## src/rtl/vga_pride_pkg.sv

```systemverilog
// vga_pride_pkg: shared widths, button map and index helpers
// for the pride-flag selector.
package vga_pride_pkg;

    localparam int FLAG_IDX_W      = 7;
    localparam int BTN_W           = 4;

    localparam int BTN_CLEAR       = 3;
    localparam int BTN_NEXT        = 2;
    localparam int BTN_PREV        = 1;
    localparam int BTN_LOAD        = 0;

    localparam int DEF_DB_BITS     = 18;
    localparam int DEF_AUTO_FRAMES = 300;

    typedef logic [FLAG_IDX_W-1:0] flag_idx_t;

    // Step forward, wrapping past lim back to 0.
    function automatic flag_idx_t idx_inc(
        input flag_idx_t cur,
        input flag_idx_t lim
    );
        return (cur < lim) ? cur + flag_idx_t'(1) : '0;
    endfunction

    // Step back, wrapping below 0 up to lim.
    function automatic flag_idx_t idx_dec(
        input flag_idx_t cur,
        input flag_idx_t lim
    );
        return (cur > '0) ? cur - flag_idx_t'(1) : lim;
    endfunction

    // Out-of-range loads fall back to the first flag.
    function automatic flag_idx_t idx_load(
        input flag_idx_t val,
        input flag_idx_t lim
    );
        return (val <= lim) ? val : '0;
    endfunction

endpackage

```

## src/rtl/btn_debounce.sv

```systemverilog
// btn_debounce: 2-flop synchronizer, counter debouncer and
// one-cycle press event for a single raw button.
module btn_debounce #(
    parameter int DB_BITS = 18
) (
    input  logic clk,
    input  logic rst_n,
    input  logic btn_i,
    output logic event_o
);

    logic               sync1_q;
    logic               sync2_q;
    logic               stable_q;
    logic               stable_d;
    logic               rise_q;
    logic               rise_d;
    logic [DB_BITS-1:0] cnt_q;
    logic [DB_BITS-1:0] cnt_d;

    // Count consecutive mismatches; flip the stable level on overflow.
    always_comb begin
        cnt_d    = '0;
        stable_d = stable_q;
        rise_d   = 1'b0;
        if (sync2_q != stable_q) begin
            if (&cnt_q) begin
                stable_d = sync2_q;
                rise_d   = sync2_q;
            end else begin
                cnt_d = cnt_q + DB_BITS'(1);
            end
        end
    end

    // Synchronizer, debounce state and press-event register.
    always_ff @(posedge clk or negedge rst_n) begin
        if (!rst_n) begin
            sync1_q  <= 1'b0;
            sync2_q  <= 1'b0;
            stable_q <= 1'b0;
            rise_q   <= 1'b0;
            cnt_q    <= '0;
        end else begin
            sync1_q  <= btn_i;
            sync2_q  <= sync1_q;
            stable_q <= stable_d;
            rise_q   <= rise_d;
            cnt_q    <= cnt_d;
        end
    end

    assign event_o = rise_q;

endmodule

```

## src/rtl/flag_selector.sv

```systemverilog
// flag_selector: debounced buttons pick the flag index shown next frame.
// Define AUTO_CYCLE_EN to build the auto-advance frame counter.
module flag_selector
    import vga_pride_pkg::*;
#(
    parameter int DB_BITS     = DEF_DB_BITS,
    parameter int AUTO_FRAMES = DEF_AUTO_FRAMES
) (
    input  logic                  clk,
    input  logic                  rst_n,
    input  logic [BTN_W-1:0]      btn,
    input  logic [FLAG_IDX_W-1:0] load_val,
    input  logic [FLAG_IDX_W-1:0] max_idx,
    input  logic                  frame_start,
    input  logic                  auto_en,
    output logic [FLAG_IDX_W-1:0] flag_idx,
    output logic                  changed
);

    logic [BTN_W-1:0] btn_ev;
    logic             auto_ev;
    flag_idx_t        next_idx_q;
    flag_idx_t        next_idx_d;
    flag_idx_t        flag_idx_q;
    flag_idx_t        flag_idx_d;
    logic             changed_q;
    logic             changed_d;

    for (genvar i = 0; i < BTN_W; i++) begin : g_db
        btn_debounce #(
            .DB_BITS (DB_BITS)
        ) u_db (
            .clk     (clk),
            .rst_n   (rst_n),
            .btn_i   (btn[i]),
            .event_o (btn_ev[i])
        );
    end

`ifdef AUTO_CYCLE_EN
    localparam int FC_W = $clog2(AUTO_FRAMES + 1);

    logic [FC_W-1:0] frm_cnt_q;
    logic [FC_W-1:0] frm_cnt_d;
    logic            auto_q;
    logic            auto_d;

    // Count frames while enabled; any button activity restarts the wait.
    always_comb begin
        frm_cnt_d = frm_cnt_q;
        auto_d    = 1'b0;
        if (!auto_en || (|btn_ev)) begin
            frm_cnt_d = '0;
        end else if (frame_start) begin
            if (frm_cnt_q == FC_W'(AUTO_FRAMES - 1)) begin
                frm_cnt_d = '0;
                auto_d    = 1'b1;
            end else begin
                frm_cnt_d = frm_cnt_q + FC_W'(1);
            end
        end
    end

    // Frame counter and auto-advance event register.
    always_ff @(posedge clk or negedge rst_n) begin
        if (!rst_n) begin
            frm_cnt_q <= '0;
            auto_q    <= 1'b0;
        end else begin
            frm_cnt_q <= frm_cnt_d;
            auto_q    <= auto_d;
        end
    end

    assign auto_ev = auto_q;
`else
    logic unused_auto;

    assign unused_auto = auto_en ^ (AUTO_FRAMES == 0);
    assign auto_ev     = 1'b0;
`endif

    // Resolve this cycle's events into the pending index, highest priority first.
    always_comb begin
        next_idx_d = next_idx_q;
        if (btn_ev[BTN_CLEAR]) begin
            next_idx_d = '0;
        end else if (btn_ev[BTN_NEXT]) begin
            next_idx_d = idx_inc(next_idx_q, max_idx);
        end else if (btn_ev[BTN_PREV]) begin
            next_idx_d = idx_dec(next_idx_q, max_idx);
        end else if (btn_ev[BTN_LOAD]) begin
            next_idx_d = idx_load(load_val, max_idx);
        end else if (auto_ev) begin
            next_idx_d = idx_inc(next_idx_q, max_idx);
        end else if (next_idx_q > max_idx) begin
            next_idx_d = '0;
        end
    end

    // Present the pending index only at frame start so a frame never tears.
    always_comb begin
        flag_idx_d = flag_idx_q;
        changed_d  = 1'b0;
        if (frame_start) begin
            flag_idx_d = next_idx_q;
            changed_d  = (next_idx_q != flag_idx_q);
        end
    end

    // Pending index, displayed index and change pulse.
    always_ff @(posedge clk or negedge rst_n) begin
        if (!rst_n) begin
            next_idx_q <= '0;
            flag_idx_q <= '0;
            changed_q  <= 1'b0;
        end else begin
            next_idx_q <= next_idx_d;
            flag_idx_q <= flag_idx_d;
            changed_q  <= changed_d;
        end
    end

    assign flag_idx = flag_idx_q;
    assign changed  = changed_q;

endmodule

```

## config.mk

```make
export PLATFORM = ihp-sg13g2
export DESIGN_NAME = flag_selector
export DESIGN_NICKNAME = d
export VERILOG_FILES = /design/src/rtl/vga_pride_pkg.sv /design/src/rtl/btn_debounce.sv /design/src/rtl/flag_selector.sv
export SDC_FILE = /design/constraint.sdc
export NUM_CORES = 1
export LEC_CHECK = 0
export BUFFER_PORTS_ARGS = -buffer_cell sg13g2_buf_2
export CAP_MARGIN = 15
export CORE_MARGIN = 30
export CORE_UTILIZATION = 40
export DETAILED_ROUTE_END_ITERATION = 8
export PLACE_DENSITY = 0.71
export SLEW_MARGIN = 30
export SYNTH_ARGS = -nofsm -noshare
export SYNTH_HDL_FRONTEND = slang
export SYNTH_SLANG_ARGS = --single-unit
```

## constraint.sdc

```tcl
create_clock -name clk -period 1.5 [get_ports clk]
set_clock_uncertainty 0.1 [all_clocks]
set_input_delay 0.225 -clock clk [delete_from_list [all_inputs] [get_ports clk]]
set_output_delay 0.225 -clock clk [all_outputs]
set_load 0.03 [all_outputs]
```

==> impl_metrics.yaml, run 1 <==
logic_synthesis:
  netlist_top_cells_area: "dfrbpq_1 (54%), nor2_1 (6.8%), xor2_1 (6.7%), xnor2_1 (6.0%), nand2_1 (3.3%)"
  synth-main-ff-cell: "dfrbpq_1"
  syn_nets: 557
  syn-instance-count: 535
  synth_common_cells: "dfrbpq_1 (103), nor2_1 (88), xor2_1 (43), nand2_1 (42), xnor2_1 (39)"
  ys_ff_latch: 103
  synth_top_area_cell: "dfrbpq_1"
  synth_area_per_cell_um2: 17.5
  yosys.cell_count.top_type: "dfrbpq_1"
  synth_area_um2: 9380
  ys_warn_count: 1
  synth.distinct_cells: 30
  seq_area_frac_synth: 0.538
  yosysTopAreaCellShare: 0.538
run:
  max_cap_violations: 0
power_and_ir_drop:
  vdd_drop_max_v: 0.00820
  p_int_mw: 5.49
  p_leak_nw: 810
  power_frac_comb: 0.029
  p_switching_mw: 0.924
  power_density_nw_per_um2: 573
  p_clk_frac: 0.384
  seq_power_share: 0.587
  switching_share: 0.144
  total_power_mw: 6.41
clocking:
  cts.path.max_buffers: 2
  h-tree-depth: 4
  cts_buffers: 17
  cts.clk_slew.worst_paths_ps: 30
  cts.sinks: 103
  tritoncts: "done"
  root_buffer: "buf_8"
  clk_latency_ps: 300
layout:
  antenna_cells: 0
  design_area_um2: 11200
  fin_nets: 686
  drive_gt1_frac: 0.139
  multi_input_area_um2: 4010
  fillers: 1297
  register_area_um2: 5070
  synthToLayoutAreaGrowth_pct: 19.5
route:
  drtIter0Drc: 197
  wl_per_cell_um: 22.0
  metal3RoutedLength_um: 6100
  wl_metal4_um: 336
  metal2_length_um: 8450
  drc: 0
  antenna_left: 0
  routed_wl_um: 14900
  dr.pass1.iters: 4
  vias: 3958
  post_drt_via_cell_ratio: 5.85
worst_setup_path:
  cp.required_ps: 1580
  startpoint_type: "flip-flop"
  cp_common_cell: "or4_1"
  reg2reg_depth: 8
  path_cells: "buf_2 -> or4_1 -> or4_1 -> o21ai_1 -> a21oi_1 -> a221oi_1 -> inv_1 -> a21o_1"
  crit_arrival_ps: 1570
  cpPeakStageDelay_ps: 280
  worstSetupPathType: "reg2reg"
  cp-end-kind: "flip-flop"
  critPathSlowestCell: "or4_1"
  crit_path_max_fanout: 5
global_routing:
  antenna_found_initial: 0
  grt_max_degree: 17
  gr-total-overflow: 0
  grt_use_total: 0.0432
  grt_pass1_vias: 3981
  grt_pass1_wl_um: 23800
timing:
  fmax_mhz: 673
  drv_fanout: 1
  slew_viol_final: 0
  rsz0062_at_grt: "yes"
  hold_viol: 0
  tightest_slew_ps: 260
  fin_crit_ps: 1490
  finalSetupViolCount: 0
  relSlewSlack: 0.896
  finalCritPeriodShare: 0.990
status:
  violations: "max-fanout violations"
  status: "finished, violations left"
floorplanning:
  initial_core_util: 0.406
  ios: 30
  dieArea_um2: 45400
  die_h_um: 213
  rows: 40
  die_width_um: 213
  num_tap_cells: 0
  coreArea_um2: 23100
placed_design:
  gp_congestion: 0.532
  io_buffers: 28
  post_dp_cell_area_um2: 9970
  hpwl_um: 11000
hold_path:
  worstHoldPathType: "in2reg"
  min_delay_path_depth: 2
-- timing repair --
item,CTS,global route
gates resized for setup,1,32
endpoints found under the hold margin,4,0
setup buffers,5,23
hold buffers,4,0
pin swaps,2,21
setup endpoints to repair,5,21
-- worst max-delay path: cells and delay by family, from the launching register on --
kind                   cells  cell delay [ps]
AO/OA/AOI/OAI              4              420
buffers and inverters      2              150
AND/OR/NAND/NOR            2              500
flip-flops                 1              200
-- layer usage --
layer / share of wire / track usage
Metal5: 0 / 0
Metal3: 0.41 / 0.0676
Metal4: 0.023 / 0
Metal2: 0.57 / 0.110
-- cells by family after synthesis --
group	after synthesis	synth area share
and+or+nand+nor	244	0.227
buffers and inverters	54	0.0418
DFF	103	0.538
AOI/OAI and AO/OA	43	0.0488
xor gates and xnor gates	82	0.127
muxes	9	0.0174
-- placed cells by master, fill, tap and decap left out, drive strengths merged --
cell / count
or2: 2
xnor2: 39
dlygate4sd3: 4
or3: 3
nand3: 30
dfrbpq: 103
or4: 2
and2: 7
a22oi: 5
a221oi: 6
a21oi: 9
nor2: 89
nor4: 7
mux2: 9
a21o: 7
and4: 10
nor2b: 11
nand4: 14
nor3: 13
inv: 32
buf: 160
nand2b: 12
xor2: 43
nand2: 42
o21ai: 16
nand3b: 2
-- registers in the layout, indices dropped and copies added (netlist names) --
register / cells
g_db.u_db.stable_q: 4
g_db.u_db.cnt_q: 72
g_db.u_db.sync2_q: 4
next_idx_q: 7
g_db.u_db.sync1_q: 4
g_db.u_db.event_o: 4
changed: 1
flag_idx: 7
-- power by group through the flow --
stage / clock [mW] / combinational, mW / sequential, mW
final: 2.46 / 0.185 / 3.77
after floorplan: 0 / 0.0738 / 3.80
after global placement: 0 / 0.167 / 3.80
after detailed placement: 0 / 0.175 / 3.80
after global routing: 2.59 / 0.205 / 3.77
after CTS: 2.50 / 0.182 / 3.76
-- metrics by stage --
step / worst slack [ps] / util / setup TNS [ps] / hold slack (ps) / std cells
6_report: 14.7 / 0.485 / 0 / 72.4 / 677
5_1_grt: -70.1 / 0.485 / -512 / 68.9 / 677
4_1_cts: 9.83 / 0.473 / 0 / 51.3 / 654
3_5_place_dp: -79.0 / 0.432 / -292 / 85.5 / 613
3_3_place_gp: -54.4 / 0.432 / -129 / 86.1 / 613
2_1_floorplan: -45.1 / - / -123 / 83.6 / 535
-- worst paths after layout --
kind / from / to / slack (ps)
worst max-delay path: next_idx_q[2]$_DFFE_PN0P_ / next_idx_q[1]$_DFFE_PN0P_ / 10
worst min-delay path: frame_start / changed$_DFF_PN0_ / 70
worst max register to register: next_idx_q[2]$_DFFE_PN0P_ / next_idx_q[1]$_DFFE_PN0P_ / 10
worst min register to register: g_db[3].u_db.sync1_q$_DFF_PN0_ / g_db[3].u_db.sync2_q$_DFF_PN0_ / 90
max in group asynchronous: rst_n / flag_idx[2]$_DFFE_PN0P_ / 790
min in group asynchronous: rst_n / g_db[1].u_db.stable_q$_DFFE_PN0P_ / 80
-- area by class of cell --
type / count / area share
flip-flops and latches: 103 / 0.453
inverters: 23 / 0.0112
multi-input cells: 378 / 0.358
clock buffers: 23 / 0.0708
clock inverters: 9 / 0.00437
repair buffers: 141 / 0.103
Note: power is estimated with default switching activity, not from simulation.
==> inputs of run 2 (changes only) <==
CELL_PAD_IN_SITES_DETAIL_PLACEMENT = 0   (was unset)
CELL_PAD_IN_SITES_GLOBAL_PLACEMENT = 1   (was unset)
PLACE_DENSITY = 0.82   (was 0.71)
==> run 2 against run 1 <==
- clock-buffer cell count unchanged
- highest routed layer unchanged
- the run still ends with max-fanout violations unresolved
- non-clock buffer count down 21
- clock power about the same
- critical path depth down 2
- setup slack better by 12 ps
- sequential share of layout area up 0.83 points
- worst hold slack worse by 11 ps
- power down 0.21%
- critical path type unchanged
- global-route usage about the same
- sequential cell count unchanged
- core utilization down 0.90 points
- combinational power about the same
==> impl_metrics.yaml, run 2 (same netlist as run 1, synthesis figures left out) <==
power_and_ir_drop:
  p_switching_mw: 0.912
  p_int_mw: 5.49
  seq_power_share: 0.588
  power_frac_comb: 0.029
  power_density_nw_per_um2: 582
  p_clk_frac: 0.383
  total_power_mw: 6.40
  p_leak_nw: 813
  switching_share: 0.143
  vdd_drop_max_v: 0.00765
placed_design:
  hpwl_um: 11000
  pre_cts_ws_ps: -13.8
  gp_congestion: 0.521
  io_buffers: 28
layout:
  top_register: "g_db.u_db.cnt_q"
  fillers: 1343
  fin_nets: 665
  antenna_cells: 0
  synthToLayoutAreaGrowth_pct: 17.3
  final_common_cell: "dfrbpq_1"
  drive_gt1_frac: 0.123
  layout_common_cells: "dfrbpq_1 (90), nor2_1 (87), buf_1 (82), xor2_1 (43), nand2_1 (41)"
  largest_reg_flops: 72
clocking:
  cts.path.max_buffers: 2
  cts_buffers: 17
  clk_latency_ps: 300
  cts.clk_slew.worst_paths_ps: 30
  tritoncts: "done"
  cts.sinks: 103
  h-tree-depth: 4
  root_buffer: "buf_8"
floorplanning:
  initial_core_util: 0.406
  dieArea_um2: 45400
  num_tap_cells: 0
  die_h_um: 213
  coreArea_um2: 23100
  ios: 30
  rows: 40
  die_width_um: 213
route:
  antenna_left: 0
  post_drt_via_cell_ratio: 5.87
  vias: 3850
  dr.pass1.iters: 4
  routed_wl_um: 14500
  drtIter0Drc: 148
  drc: 0
  wl_per_cell_um: 22.0
worst_setup_path:
  cp-end-kind: "flip-flop"
  cpPeakStageDelay_ps: 240
  cp.required_ps: 1550
  startpoint_type: "flip-flop"
  path_cells: "and4_1 -> nand4_1 -> nor4_2 -> and4_2 -> nand4_1 -> nor3_1"
  crit_path_max_fanout: 4
  critPathSlowestCell: "and4_2"
  worstSetupPathType: "reg2reg"
  cp_common_cell: "nand4_1"
  crit_arrival_ps: 1520
timing:
  hold_viol: 0
  tns_ps: 0
  relSlewSlack: 0.891
  drv_fanout: 1
  slew_viol_final: 0
  finalCritPeriodShare: 0.982
  rsz0062_at_grt: "yes"
  tightest_slew_ps: 274
  whs_ps: 61.5
  finalSetupViolCount: 0
  fin_ws_ps: 27.1
  fmax_mhz: 679
  fin_crit_ps: 1470
global_routing:
  grt_pass1_wl_um: 23200
  antenna_found_initial: 0
  gr-total-overflow: 0
  grt_pass1_vias: 3914
  grt_max_degree: 17
  grt_use_total: 0.0429
status:
  violations: "max-fanout violations"
  status: "finished, violations left"
hold_path:
  worstHoldPathType: "in2reg"
run:
  max_cap_violations: 0
## run 2: cell count changes in the layout (fill, tap and decap cells not counted), moves of 2 or more
cell,change
buf_1,-16
a21oi_1,+4
a21oi_2,-4
buf_2,-4
nor3_1,+4
nor3_2,-4
buf_4,-2
dfrbpq_1,+2
dfrbpq_2,-2
## run 2: routing by layer
| layer | track usage | wire [um] |
|---|---|---|
| Metal5 | 0 | 0 |
| Metal4 | 0 | 219 |
| Metal3 | 0.0679 | 6180 |
| Metal2 | 0.108 | 8050 |
## run 2: worst paths after layout
check                                                startpoint                          endpoint  slack (ps)  cells past startpoint
worst max-delay path            g_db[1].u_db.cnt_q[3]$_DFF_PN0_    g_db[1].u_db.event_o$_DFF_PN0_          30                      6
worst min-delay path                                frame_start                 changed$_DFF_PN0_          60                      2
worst max register to register  g_db[1].u_db.cnt_q[3]$_DFF_PN0_    g_db[1].u_db.event_o$_DFF_PN0_          30                      6
worst min register to register   g_db[3].u_db.sync1_q$_DFF_PN0_    g_db[3].u_db.sync2_q$_DFF_PN0_         100                      0
max in group asynchronous                                 rst_n  g_db[2].u_db.cnt_q[12]$_DFF_PN0_         750                      3
min in group asynchronous                                 rst_n    g_db[1].u_db.sync1_q$_DFF_PN0_          70                      1
## run 2: critical path: cells and delay by family, from the launching register on
family	cells	cell delay (ps)
simple gates	6	1050
flops	1	180
## run 2: final cells by class
type,instances,area [um^2],area share
clock buffer,23,793,0.0721
clock inverter,9,49.0,0.00446
inverter,23,125,0.0114
multi-input combinational,378,3960,0.360
sequential,103,5070,0.461
timing repair buffer,120,994,0.0904
## run 2: stage by stage
| step | instance area [um^2] | std cells | util |
|---|---|---|---|
| 4_1_cts | 10800 | 636 | 0.467 |
| 3_5_place_dp | 9870 | 600 | 0.428 |
| 3_3_place_gp | 9870 | 600 | 0.428 |
| 6_report | 11000 | 656 | 0.476 |
| 5_1_grt | 11000 | 656 | 0.476 |
| 2_1_floorplan | 9380 | 535 | - |
## run 2: repair_timing
action | 4_1_cts | 5_1_grt
hold endpoints to repair | 4 | 0
setup buffers | 0 | 20
setup endpoints to repair | 1 | 17
pin swaps | 0 | 18
hold buffers | 4 | 0
gates resized for setup | 1 | 20
## run 2: power groups by stage
stage,combinational [mW],sequential (mW),clock (mW)
floorplan,0.0738,3.80,0
global placement,0.162,3.80,0
detailed placement,0.169,3.80,0
CTS,0.176,3.76,2.50
global route,0.206,3.77,2.60
finish,0.185,3.77,2.45
